## config.mk

```make
export PLATFORM = ihp-sg13g2
export DESIGN_NAME = sram_frame_reader
export DESIGN_NICKNAME = d
export VERILOG_FILES = /design/src/rtl/ssm_vga_pkg.sv /design/src/rtl/sram_wr_buffer.sv /design/src/rtl/sram_frame_reader.sv
export SDC_FILE = /design/constraint.sdc
export NUM_CORES = 1
export LEC_CHECK = 0
export ABC_AREA = 1
export BUFFER_PORTS_ARGS = -buffer_cell sg13g2_buf_2
export CAP_MARGIN = 20
export CORE_ASPECT_RATIO = 1.5
export CORE_MARGIN = 25
export CORE_UTILIZATION = 51
export CTS_CLUSTER_SIZE = 8
export DETAILED_ROUTE_END_ITERATION = 12
export PLACE_DENSITY = 0.88
export SYNTH_ARGS = -nofsm -noshare
export SYNTH_HDL_FRONTEND = slang
export SYNTH_SLANG_ARGS = --single-unit
```

## constraint.sdc

```tcl
create_clock -name iCLK -period 0.95 [get_ports iCLK]
set_input_delay 0.0475 -clock iCLK [delete_from_list [all_inputs] [get_ports iCLK]]
set_output_delay 0.0475 -clock iCLK [all_outputs]
set_load 0.02 [all_outputs]
```

## src/rtl/ssm_vga_pkg.sv

```systemverilog
`default_nettype none
// ============================================================================
//  Module      : ssm_vga_pkg
//  Description : Shared widths, SRAM slot states and colour field layout for
//                the frame-buffer SRAM reader.
//  Revision    : 1.0 - initial release
// ============================================================================
package ssm_vga_pkg;

  localparam int ADDR_W  = 18;   // 9-bit X + 9-bit Y word address
  localparam int DATA_W  = 16;

  // Colour fields inside one SRAM word; low nibble is unused padding
  localparam int R_MSB   = 15;
  localparam int G_MSB   = 11;
  localparam int B_MSB   = 7;
  localparam int FIELD_W = 4;
  localparam int PAD_W   = 6;

  typedef enum logic [1:0] {
    ST_IDLE  = 2'd0,
    ST_READ  = 2'd1,
    ST_WRITE = 2'd2
  } state_t;

endpackage
`default_nettype wire

```

## src/rtl/sram_wr_buffer.sv

```systemverilog
`default_nettype none
// ============================================================================
//  Module      : sram_wr_buffer
//  Description : One-entry valid/ready holding register for pixel-writer
//                requests. Ready is registered and equals ~pend.
//  Revision    : 1.0 - initial release
// ============================================================================
module sram_wr_buffer #(
  parameter int ADDR_W = ssm_vga_pkg::ADDR_W,
  parameter int DATA_W = ssm_vga_pkg::DATA_W
) (
  input  logic              iCLK,
  input  logic              iRST_N,
  input  logic              iWr_valid,
  input  logic [ADDR_W-1:0] iWr_addr,
  input  logic [DATA_W-1:0] iWr_data,
  input  logic              iIssue,
  output logic              oWr_ready,
  output logic              oPend,
  output logic [ADDR_W-1:0] oAddr,
  output logic [DATA_W-1:0] oData
);

  logic              r_pend;
  logic              r_ready;
  logic [ADDR_W-1:0] r_addr;
  logic [DATA_W-1:0] r_data;

  // Capture a request on transfer; free the entry on the edge it is issued,
  // since the SRAM data/address registers take their copy on that same edge.
  always_ff @(posedge iCLK or negedge iRST_N) begin
    if (!iRST_N) begin
      r_pend  <= 1'b0;
      r_ready <= 1'b1;
      r_addr  <= '0;
      r_data  <= '0;
    end else if (iIssue) begin
      r_pend  <= 1'b0;
      r_ready <= 1'b1;
    end else if (iWr_valid && r_ready) begin
      r_pend  <= 1'b1;
      r_ready <= 1'b0;
      r_addr  <= iWr_addr;
      r_data  <= iWr_data;
    end
  end

  assign oWr_ready = r_ready;
  assign oPend     = r_pend;
  assign oAddr     = r_addr;
  assign oData     = r_data;

endmodule
`default_nettype wire

```

## src/rtl/sram_frame_reader.sv

```systemverilog
`default_nettype none
// ============================================================================
//  Module      : sram_frame_reader
//  Description : Time-slots a 16-bit async SRAM between 2x2-doubled VGA
//                scan-out reads (even X in active video) and pixel-writer
//                requests (odd X and blanking). Unpacks read words into
//                10-bit R/G/B.
//  Revision    : 1.0 - initial release
// ============================================================================
module sram_frame_reader #(
  parameter int          ADDR_W    = ssm_vga_pkg::ADDR_W,
  parameter int          DATA_W    = ssm_vga_pkg::DATA_W,
  parameter logic [29:0] BLANK_RGB = 30'h0
) (
  input  logic              iCLK,
  input  logic              iRST_N,
  input  logic [9:0]        iCoord_X,
  input  logic [9:0]        iCoord_Y,
  input  logic              iActive,
  input  logic              iWr_valid,
  input  logic [ADDR_W-1:0] iWr_addr,
  input  logic [DATA_W-1:0] iWr_data,
  output logic              oWr_ready,
  output logic [ADDR_W-1:0] oSRAM_ADDR,
  output logic [DATA_W-1:0] oSRAM_DQ,
  output logic              oSRAM_DQ_OE,
  input  logic [DATA_W-1:0] iSRAM_DQ,
  output logic              oSRAM_WE_N,
  output logic              oSRAM_OE_N,
  output logic [9:0]        oRed,
  output logic [9:0]        oGreen,
  output logic [9:0]        oBlue,
  output logic              oPix_valid
);

  import ssm_vga_pkg::*;

  state_t            r_state, w_state_nxt;
  logic              w_rd_slot;
  logic              w_issue;
  logic              w_pend;
  logic [ADDR_W-1:0] w_buf_addr;
  logic [DATA_W-1:0] w_buf_data;
  logic [ADDR_W-1:0] r_addr, w_addr_nxt;
  logic [DATA_W-1:0] r_dq, w_dq_nxt;
  logic              r_we_n, w_we_n_nxt;
  logic              r_oe_n, w_oe_n_nxt;
  logic              r_dq_oe, w_dq_oe_nxt;
  logic              r_act_d1;
  logic              r_pix_valid;
  logic [29:0]       r_rgb;
  logic [29:0]       w_rgb_word;
  logic              w_unused_bits;

  // Even X in the visible region belongs to scan-out; everything else may write
  assign w_rd_slot = iActive & ~iCoord_X[0];
  assign w_issue   = ~w_rd_slot & w_pend;

  sram_wr_buffer #(
    .ADDR_W (ADDR_W),
    .DATA_W (DATA_W)
  ) u_wr_buffer (
    .iCLK      (iCLK),
    .iRST_N    (iRST_N),
    .iWr_valid (iWr_valid),
    .iWr_addr  (iWr_addr),
    .iWr_data  (iWr_data),
    .iIssue    (w_issue),
    .oWr_ready (oWr_ready),
    .oPend     (w_pend),
    .oAddr     (w_buf_addr),
    .oData     (w_buf_data)
  );

  // Next slot and its SRAM pin values; read and write are exclusive by state
  always_comb begin
    w_state_nxt = ST_IDLE;
    w_addr_nxt  = r_addr;
    w_dq_nxt    = r_dq;
    w_we_n_nxt  = 1'b1;
    w_oe_n_nxt  = 1'b1;
    w_dq_oe_nxt = 1'b0;
    if (w_rd_slot) begin
      w_state_nxt = ST_READ;
      w_addr_nxt  = {iCoord_X[9:1], iCoord_Y[9:1]};
      w_oe_n_nxt  = 1'b0;
    end else if (w_pend) begin
      w_state_nxt = ST_WRITE;
      w_addr_nxt  = w_buf_addr;
      w_dq_nxt    = w_buf_data;
      w_we_n_nxt  = 1'b0;
      w_dq_oe_nxt = 1'b1;
    end
  end

  // State and SRAM pins are all registered; reset forces WE_N high at once
  always_ff @(posedge iCLK or negedge iRST_N) begin
    if (!iRST_N) begin
      r_state <= ST_IDLE;
      r_addr  <= '0;
      r_dq    <= '0;
      r_we_n  <= 1'b1;
      r_oe_n  <= 1'b1;
      r_dq_oe <= 1'b0;
    end else begin
      r_state <= w_state_nxt;
      r_addr  <= w_addr_nxt;
      r_dq    <= w_dq_nxt;
      r_we_n  <= w_we_n_nxt;
      r_oe_n  <= w_oe_n_nxt;
      r_dq_oe <= w_dq_oe_nxt;
    end
  end

  // Nibble fields widened to 10 bits by zero padding below the MSBs
  assign w_rgb_word = {iSRAM_DQ[R_MSB -: FIELD_W], {PAD_W{1'b0}},
                       iSRAM_DQ[G_MSB -: FIELD_W], {PAD_W{1'b0}},
                       iSRAM_DQ[B_MSB -: FIELD_W], {PAD_W{1'b0}}};
  assign w_unused_bits = ^{iSRAM_DQ[B_MSB-FIELD_W:0], iCoord_Y[0]};

  // Sample read data at the end of a read slot and hold it across the odd-X
  // cycle so each word covers its pixel pair; blank outside active video
  always_ff @(posedge iCLK or negedge iRST_N) begin
    if (!iRST_N) begin
      r_act_d1    <= 1'b0;
      r_pix_valid <= 1'b0;
      r_rgb       <= BLANK_RGB;
    end else begin
      r_act_d1    <= iActive;
      r_pix_valid <= r_act_d1;
      if (r_state == ST_READ) begin
        r_rgb <= w_rgb_word;
      end else if (!r_act_d1) begin
        r_rgb <= BLANK_RGB;
      end
    end
  end

  assign oSRAM_ADDR  = r_addr;
  assign oSRAM_DQ    = r_dq;
  assign oSRAM_DQ_OE = r_dq_oe;
  assign oSRAM_WE_N  = r_we_n;
  assign oSRAM_OE_N  = r_oe_n;
  assign oRed        = r_rgb[29:20];
  assign oGreen      = r_rgb[19:10];
  assign oBlue       = r_rgb[9:0];
  assign oPix_valid  = r_pix_valid;

endmodule
`default_nettype wire

```

After elaboration in Yosys (flattened, before gate mapping)
Index checks and enable logic that the tools add are counted.
{ "totals": {"ff_bits": 107, "latchBits": 0, "ram_bits": 0, "mem_bits_ro": 0, "output_inout_bits": 69, "elab_cells": 40, "memories": 0} }
{ "classes": {"n_addsub": 0, "mul": 0, "div": 0, "magnitude_cmp": 0, "n_eq_ne": 2, "n_shift": 0, "mux": 15, "bitwise_logic": 5, "n_reduce_logical": 5} }
{ "op_table": {"columns": ["operator", "count"], "rows": [
  ["$mux 30", 2],
  ["$mux 18", 2],
  ["$mux 1", 9],
  ["$mux 2", 2],
  ["$reduce_and 2->1", 2],
  ["$reduce_bool 2->1", 2],
  ["$not 1->1", 3],
  ["$and 1x1->1", 2],
  ["$eq 2x1->1 const B", 1],
  ["$ne 2x1->1 const B", 1],
  ["$logic_and 1x1->1", 1]
]} }

Longest topological paths before layout
Gate-level depths: netlist (run 1).
{ "logic_depth": {"ltp_word": 6, "ltp_mapped": 7} }

By module
From an unflattened synthesis (run 1), not the netlist that was laid out.
{ "unflattened": {"hier_cells": 465, "hier_area_um2": 7656.8} }
{ "modules_own_cells": {"columns": ["module", "n_inst", "cells_each", "area_per_inst_um2", "seq_area_each_um2"], "rows": [
  ["sram_frame_reader", 1, 309, 4632.2, 2547.4],
  ["sram_wr_buffer", 1, 156, 3024.6, 1763.6]
]} }

Worst setup path before layout (run 1)
OpenSTA, ideal clock, no wires.
{ "synth_path": {"path_kind": "reg2reg", "from": "register u_wr_buffer.r_pend (netlist: u_wr_buffer.oPend)", "to": "register r_dq[10] (netlist: oSRAM_DQ[10])", "setup_ns": 0.128, "arrival_ns": 0.650, "setup_slack_ns": 0.172, "path_stages_with_launch": 6, "cell_sequence": "dfrbpq_1 -> buf_2 -> nand2_2 -> buf_8 -> buf_2 -> o21ai_1"} }
{ "synth_via": {"elab_chain_len": 1} }
{ "synth_lines": {"columns": ["item", "line_no", "source"], "rows": [
  ["start, declared", "sram_wr_buffer.sv:24", "logic r_pend;"],
  ["start signal, assigned", "sram_wr_buffer.sv:33", "r_pend <= 1'b0;"],
  ["start signal, assigned", "sram_wr_buffer.sv:38", "r_pend <= 1'b0;"],
  ["start signal, assigned", "sram_wr_buffer.sv:41", "r_pend <= 1'b1;"],
  ["$reduce_and 2->1 (no source line)", null, null],
  ["end signal, assigned", "sram_frame_reader.sv:108", "r_dq <= w_dq_nxt;"],
  ["end, declared", "sram_frame_reader.sv:45", "logic [DATA_W-1:0] r_dq, w_dq_nxt;"]
]} }
Every way passes these cells.
A chain may end at the register's enable or synchronous reset.

Worst setup path after layout (run 1)
{ "layout_path": {"from": "input port iWr_valid", "to": "register u_wr_buffer.r_data[9] (netlist: u_wr_buffer.oData[9])"} }
{ "layout_via": {"elab_chain_len": 2} }
{ "layout_lines": {"columns": ["item", "line_no", "source"], "rows": [
  ["start, declared", "sram_frame_reader.sv:20", "input logic iWr_valid,"],
  ["$logic_and 1x1->1", "sram_wr_buffer.sv:40", "end else if (iWr_valid && r_ready) begin"],
  ["$reduce_and 2->1 (no source line)", null, null],
  ["end signal, assigned", "sram_wr_buffer.sv:44", "r_data <= iWr_data;"],
  ["end, declared", "sram_wr_buffer.sv:27", "logic [DATA_W-1:0] r_data;"]
]} }
Every way passes these cells.

==> summary.md, run 1 <==
| Metric | Value |
|---|---|
| Fin Clk Skew | 0.01229 ns |
| Ys flop type | dfrbpq_1 |
| Crit path arrival time | 1.08 ns |
| Dpl cells | 559 |
| Largest family of logic cells by synthesized area | simple AND/OR/NAND/NOR gates |
| H-tree Lvls | 4 |
| Net switching power | 0.003825 W |
| Max-fanout violation count | 1 |
| Nets@finish | 725 |
| GPL Wtd Cong | 0.5637 |
| Routing usage on Metal2 | 28.04% |
| Routing usage on Metal3 | 11.42% |
| Comb pwr share | 24.3% |
| Crit path kind | in -> reg |
| Largest net degree at the start of global routing | 17 |
| Routed WL | 19170 µm |
| Initial antenna violation count | 0 |
| Max transition margin | 88.40% |
| Root buffer cell | buf_8 |
| Worst-path clk slew | 0.03 ns |
| Post-synthesis cell count | 408 |
| Final setup viols | 0 |
| Core ar. | 13290 µm² |
| Yosys top cell by area | dfrbpq_1 |
| P_leak | 293.9 nW |
| Final ANT Viol Nets | 0 |
| Failing checks | fanout limit |
| CTS tree | built |
| Peak VDD IR | 16070 µV |
| Worst Setup End Kind | flop |
| Crit path max fanout | 8 |
| Global Route Metal4 Usage | 0.08292% |
| Post-Syn Area | 7024 µm² |
| Share of the synthesized area in the top cell type | 61.38% |
| Fmax | 1.101 GHz |
| RSZ-0062 raised after global routing | no |
| Fin cells | 657 |
| Sequential share of power | 51.0% |
| Number of tapcells | 0 |
| Slew @ Worst Pin | 0.2909 ns |
| Critical path buffer and inverter count | 5 |
| Clk sinks | 88 |
| CTS Buf Count | 17 |
| Crit share post-route | 95.57% |
| Finished Core Util | 77.87% |
| Post-synthesis compound-gate area fraction | 3.875% |
| TNS Setup | 0 ns |
| Starting Density | 52.84% |
| Ports | 143 |
| CP max-delay cell | dlygate4sd3_1 |
| Required @ worst endpoint | 1.13 ns |
| First-pass GRT wire length | 27720 µm |
| DPL Wire Length | 12900 µm |
| Power after layout | 0.01498 W |
| Iter 0 DRT Violations | 264 |
| Internal power | 0.01115 W |
| Worst path max stage delay | 0.34 ns |
| Tot GR Track Use | 9.316% |
| Vias in the first global route | 3557 |
| Die Wd | 145.8 µm |
| Simple-gate portion of the synthesized area | 26.45% |
| Port-buffer cells | 119 |
| N_diodes | 0 |
| Slew Viols, Final | 0 |
| Ys Warns | 1 |
| Multiplexer area fraction after synthesis | 0% |
| Post-synthesis sequential area ratio | 61.38% |
| Most frequent cells after synthesis | dfrbpq_1, nand2_1, nand3_1 |
| Vias per inst | 5.466 |
| PwrDens | 1447 nW/µm² |
| Synth Register Bits | 88 |
| Most common cell on crit path | buf_2 |
| CP Launch Type | input port |
| Worst-case clock buffer depth | 2 |
| Status | finished with violations |
| Count leader, synth | dfrbpq_1 |
| Chip height | 193.7 µm |
| Row Count | 37 |
| Critical Path, Cell by Cell | dlygate4sd3_1 -> buf_2 -> inv_1 -> nor2_1 -> buf_2 -> buf_8 -> nand3_1 -> nand2_2 |
| Main area contributors after synthesis | dfrbpq_1, nand3_1, nand2_1, nand2_2, o21ai_1 |
| Reg area | 4313 µm² |
| # DRC | 0 |
| Worst Hold Class | in -> async |
| Syn Area/Cell | 17.21 µm² |
| Syn-to-layout area delta | 47.38% |
| Routed via count | 3591 |
| Max Cap Viol | 0 |
| Clock power frac | 24.6% |
| Count of cell types in the netlist | 13 |
| Final Hold Vio Count | 0 |
| GRT busiest layer | Metal2 |
| Net Sw Frac | 25.53% |
| Die area | 28250 µm² |
| Pre-antenna DRT Iters | 4 |
| Drt wl/cell | 29.18 µm |
| XOR/XNOR Fraction of Synth Area | 0% |
| Layout cell share with drive strength beyond 1 | 33.79% |
| Min Tclk post-route | 0.9079 ns |
| Fillers | 484 |
| Area of the multi-input gates | 2134 µm² |
| GRT overflow | 0 |
| Clk Latency, worst-skew pair | 0.30 ns |
| Crit-path leading delay family | buffers and inverters |
repair_timing:
item | CTS | global route
hold buffers | 66 | 1
setup endpoints to repair | 1 | 52
endpoints found under the hold margin | 66 | 4
pin swaps | 0 | 2
gates resized for setup | 1 | 10
setup buffers | 0 | 6
power by group through the flow:
stage | Combinational [W] | Clock [W] | Sequential (W)
finish | 0.00364 | 0.00369 | 0.00765
global route | 0.00399 | 0.00388 | 0.00776
CTS | 0.00348 | 0.00370 | 0.00761
detailed placement | 0.00329 | 0 | 0.00764
global placement | 0.00316 | 0 | 0.00758
floorplan | 0.00161 | 0 | 0.00793
cell usage in the layout, fill, tap and decap left out, drive strengths merged:
cell type	synthesis	layout
tielo	1	18
nor2	6	6
dlygate4sd3	0	67
buf	40	197
dfrbpq	88	88
a21oi	2	2
nand3	70	70
inv	37	45
nand2	136	136
o21ai	28	28
metal layers:
layer | vias up | routed length [µm]
Metal5 | - | 0
Metal4 | 0 | 760
Metal3 | 106 | 6829
Metal2 | 1660 | 11580
Metal1 | 1825 | -
worst paths after layout:
check	endpoint	from	cells after the start	slack, ns
min in group iCLK	oSRAM_OE_N	iCoord_X[0]	3	0.07
max in group asynchronous	u_wr_buffer.oAddr[13]	iRST_N	4	0.42
setup / recovery	u_wr_buffer.oData[9]	iWr_valid	8	0.04
setup reg to reg	u_wr_buffer.oAddr[7]	u_wr_buffer.oPend	6	0.05
hold / removal	u_wr_buffer.oAddr[3]	iRST_N	2	0.07
hold reg to reg	oPix_valid	r_act_d1	0	0.22
area by class of cell:
type / instances / area share (%)
multi-input combinational: 242 / 20.61
clock buffer: 17 / 7.239
tie: 18 / 1.262
timing repair buffer: 247 / 26.84
inverter: 37 / 1.963
clock inverter: 8 / 0.4207
sequential: 88 / 41.67
cell families after synthesis:
| family | Yosys count |
|---|---|
| AOI/OAI and AO/OA | 30 |
| buffers and inverters | 77 |
| DFF | 88 |
| other | 1 |
| and+or+nand+nor | 212 |
sequential cells by signal (all words and copies together) (netlist names):
register / count
oSRAM_ADDR: 18
u_wr_buffer.oAddr: 18
oSRAM_DQ: 16
u_wr_buffer.oData: 16
r_rgb: 12
oPix_valid: 1
oSRAM_DQ_OE: 1
oSRAM_OE_N: 1
oSRAM_WE_N: 1
r_act_d1: 1
r_state: 1
u_wr_buffer.oPend: 1
u_wr_buffer.oWr_ready: 1
stage by stage:
stage / instance area (µm²) / worst slack (ns) / hold slack, ns
2_1_floorplan: 7147 / 0.1716 / 0.07973
3_3_place_gp: 8359 / 0.04830 / 0.1570
3_5_place_dp: 8366 / 0.0005325 / 0.1629
4_1_cts: 10240 / 0.004574 / 0.008428
5_1_grt: 10350 / 0.01057 / 0.07530
6_report: 10350 / 0.04211 / 0.06967
(Power assumes the default switching activity.)
==> run 2, diff against run 1 <==
--- a/config.mk
+++ b/config.mk
@@ -5,12 +5,11 @@
 export SDC_FILE = /design/constraint.sdc
 export NUM_CORES = 1
 export LEC_CHECK = 0
-export ABC_AREA = 1
 export BUFFER_PORTS_ARGS = -buffer_cell sg13g2_buf_2
 export CAP_MARGIN = 20
 export CORE_ASPECT_RATIO = 1.5
 export CORE_MARGIN = 25
-export CORE_UTILIZATION = 51
+export CORE_UTILIZATION = 50
 export CTS_CLUSTER_SIZE = 8
 export DETAILED_ROUTE_END_ITERATION = 12
 export PLACE_DENSITY = 0.88
==> run 2 against run 1 <==
Effect of this change:
- the flow still finishes with violations (fanout limit)
- die area decreased by 3.2%
- total power shrank 21%
- synthesized cell count down 28%
- non-clock buffer count is 14 lower
- worst hold slack improved by 0.0016 ns
- critical path depth shrank 3
- maximum frequency is 3.0% higher
- largest cell class unchanged
==> summary.md, run 2 <==
| Metric | Value |
|---|---|
| Routed WL | 16460 µm (was 19170 µm) |
| Post-synthesis sequential area ratio | 65.60% (was 61.38%) |
| Sequential share of power | 61.2% (was 51.0%) |
| Commonest non-fill, non-tap cell in the layout | buf_2 (unchanged) |
| Iter 0 DRT Violations | 185 (was 264) |
| Starting Density | 51.86% (was 52.84%) |
| Min Tclk post-route | 0.8816 ns (was 0.9079 ns) |
| Failing checks | fanout limit (unchanged) |
| Ys flop type | dfrbpq_1 (unchanged) |
| Count of cell types in the netlist | 17 (was 13) |
| CTS tree | built (unchanged) |
| Worst Hold Class | in -> reg (was in -> async) |
| Die area | 27340 µm² (was 28250 µm²) |
| Root buffer cell | buf_4 (was buf_8) |
| Comb pwr share | 20.0% (was 24.3%) |
| Slew Viols, Final | 0 (unchanged) |
| Reg2Reg Launch Point | u_wr_buffer.oWr_ready (was u_wr_buffer.oPend) |
| First-pass GRT wire length | 24340 µm (was 27720 µm) |
| Die Wd | 143.6 µm (was 145.8 µm) |
| Net switching power | 0.002451 W (was 0.003825 W) |
| Crit share post-route | 92.80% (was 95.57%) |
| P_leak | 297.8 nW (was 293.9 nW) |
| Clk Latency, worst-skew pair | 0.34 ns (was 0.30 ns) |
| R2R depth | 5 (was 6) |
| Dpl cells | 444 (was 559) |
| Vias in the first global route | 3124 (was 3557) |
| Tot GR Track Use | 8.493% (was 9.316%) |
| Number of tapcells | 0 (unchanged) |
| Nets@finish | 604 (was 725) |
| XOR/XNOR Fraction of Synth Area | 0% (unchanged) |
| Multiplexer area fraction after synthesis | 13.91% (was 0%) |
| RSZ-0062 raised after global routing | no (unchanged) |
| Post-synthesis compound-gate area fraction | 7.123% (was 3.875%) |
| Ports | 143 (unchanged) |
| Core ar. | 12670 µm² (was 13290 µm²) |
| Final ANT Viol Nets | 0 (unchanged) |
| Crit path arrival time | 1.10 ns (was 1.08 ns) |
| Layout cell share with drive strength beyond 1 | 29.85% (was 33.79%) |
| Net Sw Frac | 20.74% (was 25.53%) |
| Syn Area/Cell | 22.28 µm² (was 17.21 µm²) |
| Slew @ Worst Pin | 0.2182 ns (was 0.2909 ns) |
| Yosys top cell by area | dfrbpq_1 (unchanged) |
| Worst path max stage delay | 0.18 ns (was 0.34 ns) |
| Chip height | 190.4 µm (was 193.7 µm) |
| CTS Buf Count | 17 (unchanged) |
| # DRC | 0 (unchanged) |
| Status | finished with violations (unchanged) |
| Clock power frac | 18.8% (was 24.6%) |
| Post-synthesis cell count | 295 (was 408) |
| Worst-path clk slew | 0.03 ns (about the same) |
| Fin Clk Skew | 0.003173 ns (was 0.01229 ns) |
| Reg2reg end | u_wr_buffer.oData[3] (was u_wr_buffer.oAddr[7]) |
| Ys Warns | 1 (unchanged) |
| GPL Wtd Cong | 0.5440 (was 0.5637) |
| GRT overflow | 0 (unchanged) |
| Simple-gate portion of the synthesized area | 6.930% (was 26.45%) |
| Fillers | 464 (was 484) |
| Pre-antenna DRT Iters | 4 (unchanged) |
| Fin cells | 536 (was 657) |
| Routed via count | 2954 (was 3591) |
| Largest family of logic cells by synthesized area | multiplexers (was simple AND/OR/NAND/NOR gates) |
| Drt wl/cell | 30.71 µm (was 29.18 µm) |
| H-tree Lvls | 4 (unchanged) |
| Crit path kind | reg -> reg (was in -> reg) |
| Required @ worst endpoint | 1.17 ns (was 1.13 ns) |
| Port-buffer cells | 119 (unchanged) |
| Syn-to-layout area delta | 44.26% (was 47.38%) |
| DPL Wire Length | 11780 µm (was 12900 µm) |
| Worst Setup End Kind | flop (unchanged) |
| Main area contributors after synthesis | dfrbpq_1, mux2_1, o21ai_1, buf_1, a21oi_1 (was dfrbpq_1, nand3_1, nand2_1, nand2_2, o21ai_1) |
| Post-Syn Area | 6572 µm² (was 7024 µm²) |
| CP Launch Type | flop (was input port) |
| Final setup viols | 0 (unchanged) |
| Vias per inst | 5.511 (was 5.466) |
| Synth Register Bits | 88 (unchanged) |
| Critical Path, Cell by Cell | nand2b_2 -> a21oi_2 -> buf_8 -> buf_2 -> mux2_1 (was dlygate4sd3_1 -> buf_2 -> inv_1 -> nor2_1 -> buf_2 -> buf_8 -> nand3_1 -> nand2_2) |
| Crit path capture | u_wr_buffer.oData[3] (was u_wr_buffer.oData[9]) |
| Worst-case clock buffer depth | 2 (unchanged) |
| Max transition margin | 91.30% (was 88.40%) |
| Most frequent cells in the layout | buf_2, dfrbpq_1, dlygate4sd3_1, mux2_1 (was buf_2, dfrbpq_1, nand2_1, nand3_1, dlygate4sd3_1) |
| Share of the synthesized area in the top cell type | 65.60% (was 61.38%) |
| CP max-delay cell | mux2_1 (was dlygate4sd3_1) |
| Max-fanout violation count | 1 (unchanged) |
| Largest net degree at the start of global routing | 17 (unchanged) |
| N_diodes | 0 (unchanged) |
| Peak VDD IR | 8561 µV (was 16070 µV) |
| Fmax | 1.134 GHz (was 1.101 GHz) |
| Row Count | 36 (was 37) |
| Clk sinks | 88 (unchanged) |
| Final Hold Vio Count | 0 (unchanged) |
| Count leader, synth | dfrbpq_1 (unchanged) |
| Initial antenna violation count | 0 (unchanged) |
| Worst reg2reg setup slack | 0.07 ns (was 0.05 ns) |
| Internal power | 0.009363 W (was 0.01115 W) |
| Critical Path Start | u_wr_buffer.oWr_ready (was iWr_valid) |
| PwrDens | 1246 nW/µm² (was 1447 nW/µm²) |
| Most frequent cells after synthesis | dfrbpq_1, mux2_1, o21ai_1 (was dfrbpq_1, nand2_1, nand3_1) |
| Max Cap Viol | 0 (unchanged) |
| Crit path max fanout | 7 (was 8) |
| TNS Setup | 0 ns (unchanged) |
==> run 2: cell types whose count changed in the layout (fill, tap and decap cells not counted), sizes merged <==
cell	delta
nand2	-116
nand3	-58
mux2	+50
inv	-19
a21oi	+18
nor2b	+18
buf	-14
nor2	-6
nand2b	+3
o21ai	+3
==> run 2: worst min path at each step <==
stage / cells after the start / slack (ns) / startpoint / to
floorplan: 0 / 0.08 / iActive / r_act_d1
global placement: 1 / 0.16 / iActive / r_act_d1
detailed placement: 1 / 0.16 / iActive / r_act_d1
CTS: 5 / 0.06 / iCoord_X[0] / oSRAM_ADDR[4]
global route: 5 / 0.07 / iCoord_X[0] / oSRAM_ADDR[4]
finish: 5 / 0.07 / iCoord_X[0] / oSRAM_ADDR[4]
==> run 2: metal layers <==
metal   wire length (µm)  up-vias  GRT usage, %
Metal1                 -     1504             -
Metal2              9579     1359         23.69
Metal3              6173       89         11.19
Metal4               707        2        0.4511
Metal5                 3        -             0
==> run 2: repair_timing <==
item,CTS,global route
endpoints found under the setup margin,0,1
hold endpoints to repair,70,0
setup buffers,0,0
resized for setup,0,1
hold buffers,67,0
==> run 2: logic make-up after synthesis <==
group / Yosys count
and+or+nand+nor: 53
muxes: 50
DFF: 88
other: 1
AOI/OAI and AO/OA: 51
buffers and inverters: 52
==> run 2: cell type report <==
| cell class | instances | area, µm² | area share [%] |
|---|---|---|---|
| Clock inverter | 8 | 43.55 | 0.4593 |
| Sequential cell | 88 | 4313 | 45.49 |
| Clock buffer | 17 | 391.9 | 4.134 |
| Tie cell | 18 | 130.6 | 1.378 |
| Timing Repair Buffer | 233 | 2665 | 28.11 |
| Inverter | 18 | 97.98 | 1.033 |
| Multi-Input combinational cell | 154 | 1838 | 19.39 |
==> run 2: worst max-delay path: cells and delay by family, from the launching register on <==
kind | cells | cell delay, ns
multiplexers | 1 | 0.18
flip-flops | 1 | 0.17
buffers and inverters | 2 | 0.22
AND/OR/NAND/NOR | 1 | 0.11
AO/OA/AOI/OAI | 1 | 0.08
==> run 2: per-stage QoR <==
stage	worst slack [ns]	hold WS, ns	util [%]	power [W]	cell area [µm²]
3_3_place_gp	0.08086	0.1574	62.73	0.009308	7949
4_1_cts	0.05674	0.06244	74.80	0.01183	9478
2_1_floorplan	0.08108	0.07973	-	0.008462	6695
6_report	0.06836	0.07130	74.81	0.01181	9480
5_1_grt	0.01463	0.06793	74.81	0.01229	9480
3_5_place_dp	0.07551	0.1598	62.73	0.009443	7949
==> run 2: power groups by stage <==
stage	clock network [W]	registers, W	logic [W]
after floorplan	0	0.00743	0.00103
after global placement	0	0.00720	0.00210
after detailed placement	0	0.00726	0.00219
after CTS	0.00225	0.00722	0.00236
after global routing	0.00239	0.00734	0.00257
final	0.00222	0.00723	0.00237
==> run 3, diff against run 2 <==
--- a/config.mk
+++ b/config.mk
@@ -7,7 +7,7 @@
 export LEC_CHECK = 0
 export BUFFER_PORTS_ARGS = -buffer_cell sg13g2_buf_2
 export CAP_MARGIN = 20
-export CORE_ASPECT_RATIO = 1.5
+export CORE_ASPECT_RATIO = 0.8
 export CORE_MARGIN = 25
 export CORE_UTILIZATION = 50
 export CTS_CLUSTER_SIZE = 8
==> run 3 against run 2 <==
Effect of this change:
- the flow still finishes with violations (fanout limit)
- core utilization is 1.5 points higher
- via count up 1.0%
- worst setup slack got worse by 0.038 ns
- die area fell by 0.60%
- maximum frequency is 4.1% lower
- register-to-register slack got worse by 0.04 ns
- wire length hardly changed
- sequential power hardly changed
- global-route usage is 0.26 points lower
- combinational power is 3% higher
- clock power barely moved
- clock skew is 0.0012 ns higher
- largest cell class unchanged
==> summary.md, run 3 (synthesis results as in run 2) <==
| Metric | Value |
|---|---|
| Max transition margin | 91.32% (was 91.30%) |
| DPL Wire Length | 11790 µm (was 11780 µm) |
| CP max-delay cell | dfrbpq_1 (was mux2_1) |
| First-pass GRT wire length | 24600 µm (was 24340 µm) |
| RSZ-0062 raised after global routing | no (unchanged) |
| Layout cell share with drive strength beyond 1 | 31.90% (was 29.85%) |
| Fin Clk Skew | 0.004422 ns (was 0.003173 ns) |
| Vias in the first global route | 3152 (was 3124) |
| Ports | 143 (unchanged) |
| GPL Wtd Cong | 0.5497 (was 0.5440) |
| Final setup viols | 0 (unchanged) |
| Power after layout | 0.01189 W (was 0.01181 W) |
| Reg2reg end | u_wr_buffer.oAddr[0] (was u_wr_buffer.oData[3]) |
| Hold Path End | oSRAM_OE_N (was oSRAM_ADDR[4]) |
| Initial antenna violation count | 0 (unchanged) |
| Number of tapcells | 0 (unchanged) |
| Failing checks | fanout limit (unchanged) |
| Worst-case clock buffer depth | 2 (unchanged) |
| Peak VDD IR | 13560 µV (was 8561 µV) |
| Max-fanout violation count | 1 (unchanged) |
| Final Cell Area | 9580 µm² (was 9480 µm²) |
| Tot GR Track Use | 8.235% (was 8.493%) |
| Pre-antenna DRT Iters | 4 (unchanged) |
| Die area | 27180 µm² (was 27340 µm²) |
| Reg2Reg Launch Point | u_wr_buffer.oWr_ready (unchanged) |
| Syn-to-layout area delta | 45.78% (was 44.26%) |
| Die Wd | 178.2 µm (was 143.6 µm) |
| Nets@finish | 604 (unchanged) |
| Fillers | 463 (was 464) |
| Worst path max stage delay | 0.18 ns (about the same) |
| Status | finished with violations (unchanged) |
| Worst Setup End Kind | flop (unchanged) |
| GRT overflow | 0 (unchanged) |
| Slew Viols, Final | 0 (unchanged) |
| # DRC | 0 (unchanged) |
| Drt wl/cell | 30.72 µm (was 30.71 µm) |
| Critical Path, Cell by Cell | nand2b_2 -> a21oi_2 -> buf_8 -> buf_2 -> mux2_2 (was nand2b_2 -> a21oi_2 -> buf_8 -> buf_2 -> mux2_1) |
| Fin cells | 536 (unchanged) |
| Final ANT Viol Nets | 0 (unchanged) |
| Routed WL | 16470 µm (was 16460 µm) |
| Crit path kind | reg -> reg (unchanged) |
| Clk sinks | 88 (unchanged) |
| Post-DP Area | 7982 µm² (was 7949 µm²) |
| CTS Buf Count | 17 (unchanged) |
| Critical path buffer and inverter count | 2 (unchanged) |
| Crit path arrival time | 1.14 ns (was 1.10 ns) |
| Largest net degree at the start of global routing | 17 (unchanged) |
| Root buffer cell | buf_4 (unchanged) |
| Crit share post-route | 96.77% (was 92.80%) |
| Starting Density | 52.37% (was 51.86%) |
| Vias per inst | 5.569 (was 5.511) |
| Chip height | 152.5 µm (was 190.4 µm) |
| Final Hold Vio Count | 0 (unchanged) |
| Worst-path clk slew | 0.04 ns (was 0.03 ns) |
| P_leak | 286.0 nW (was 297.8 nW) |
| Most frequent cells in the layout | buf_2, dfrbpq_1, dlygate4sd3_1, mux2_1, o21ai_1 (was buf_2, dfrbpq_1, dlygate4sd3_1, mux2_1) |
| Critical Path Start | u_wr_buffer.oWr_ready (unchanged) |
| Fmax | 1.088 GHz (was 1.134 GHz) |
| PwrDens | 1241 nW/µm² (was 1246 nW/µm²) |
| Crit-path leading delay family | buffers and inverters (unchanged) |
| Hold_sp | iCoord_X[0] (unchanged) |
| Dpl cells | 441 (was 444) |
| CP Launch Type | flop (unchanged) |
| Core ar. | 12550 µm² (was 12670 µm²) |
| Slew @ Worst Pin | 0.2176 ns (was 0.2182 ns) |
| Iter 0 DRT Violations | 217 (was 185) |
| TNS Setup | 0 ns (unchanged) |
| Row Count | 26 (was 36) |
| Clk Latency, worst-skew pair | 0.33 ns (was 0.34 ns) |
| Hold Path Depth | 4 (was 5) |
| Crit path max fanout | 7 (unchanged) |
| Required @ worst endpoint | 1.17 ns (about the same) |
| Max Cap Viol | 0 (unchanged) |
| R2R depth | 5 (unchanged) |
| H-tree Lvls | 4 (unchanged) |
| Min Tclk post-route | 0.9193 ns (was 0.8816 ns) |
| CTS tree | built (unchanged) |
| Worst reg2reg setup slack | 0.03 ns (was 0.07 ns) |
| Routed via count | 2985 (was 2954) |
| Commonest non-fill, non-tap cell in the layout | buf_2 (unchanged) |
| N_diodes | 0 (unchanged) |
| Worst Hold Class | in -> reg (unchanged) |
| Port-buffer cells | 119 (unchanged) |
run 3: worst register-to-register path, delay by kind of cell (launching register included):
family,cells,stage delay [ns]
buf+inv,2,0.22
flops,1,0.18
mux,1,0.17
simple gates,1,0.12
compound gates,1,0.11
run 3: how the worst max path moves through the flow:
stage,end,slack (ns),depth (start not counted)
2_1_floorplan,u_wr_buffer.oAddr[15],0.08,4
3_3_place_gp,oSRAM_ADDR[3],0.06,5
3_5_place_dp,oSRAM_ADDR[8],0.02,5
4_1_cts,oSRAM_ADDR[4],0.02,5
5_1_grt,u_wr_buffer.oData[0],0.002,5
6_report,u_wr_buffer.oAddr[0],0.03,5
run 3: through the flow:
step / setup slack [ns] / util [%] / hold WS (ns)
floorplan: 0.08108 / - / 0.07973
global placement: 0.06477 / 63.61 / 0.1533
detailed placement: 0.02211 / 63.61 / 0.1573
CTS: 0.02485 / 75.80 / 0.1062
global route: 0.002066 / 76.34 / 0.1117
finish: 0.03068 / 76.34 / 0.1167
run 3: what timing repair did:
| action | in CTS | in global routing |
|---|---|---|
| endpoints found under the setup margin | 0 | 22 |
| setup buffers | 0 | 3 |
| resized for setup | 0 | 8 |
| hold buffers | 67 | 0 |
| hold endpoints to repair | 71 | 0 |
run 3: power by group:
| group | switching [W] | total (W) | internal (W) |
|---|---|---|---|
| logic | 0.00109 | 0.00244 | 0.00135 |
| clock network | 0.000922 | 0.00222 | 0.00129 |
| registers | 0.000478 | 0.00724 | 0.00676 |
run 3: layout make-up:
class	instances	area, µm²	share of cell area, %
Timing Repair Buffer	233	2767	28.88
Sequential cell	88	4311	45.00
Multi-Input combinational cell	154	1838	19.19
Tie cell	18	130.6	1.364
Clock buffer	17	391.9	4.091
Clock inverter	8	43.55	0.4545
Inverter	18	97.98	1.023
run 3: routing by layer:
layer | vias to the layer above | routed length [µm] | GRT usage, %
Metal4 | 0 | 407 | 0.2616
Metal1 | 1502 | - | -
Metal2 | 1409 | 9357 | 21.88
Metal5 | - | 0 | 0
Metal3 | 74 | 6700 | 11.88
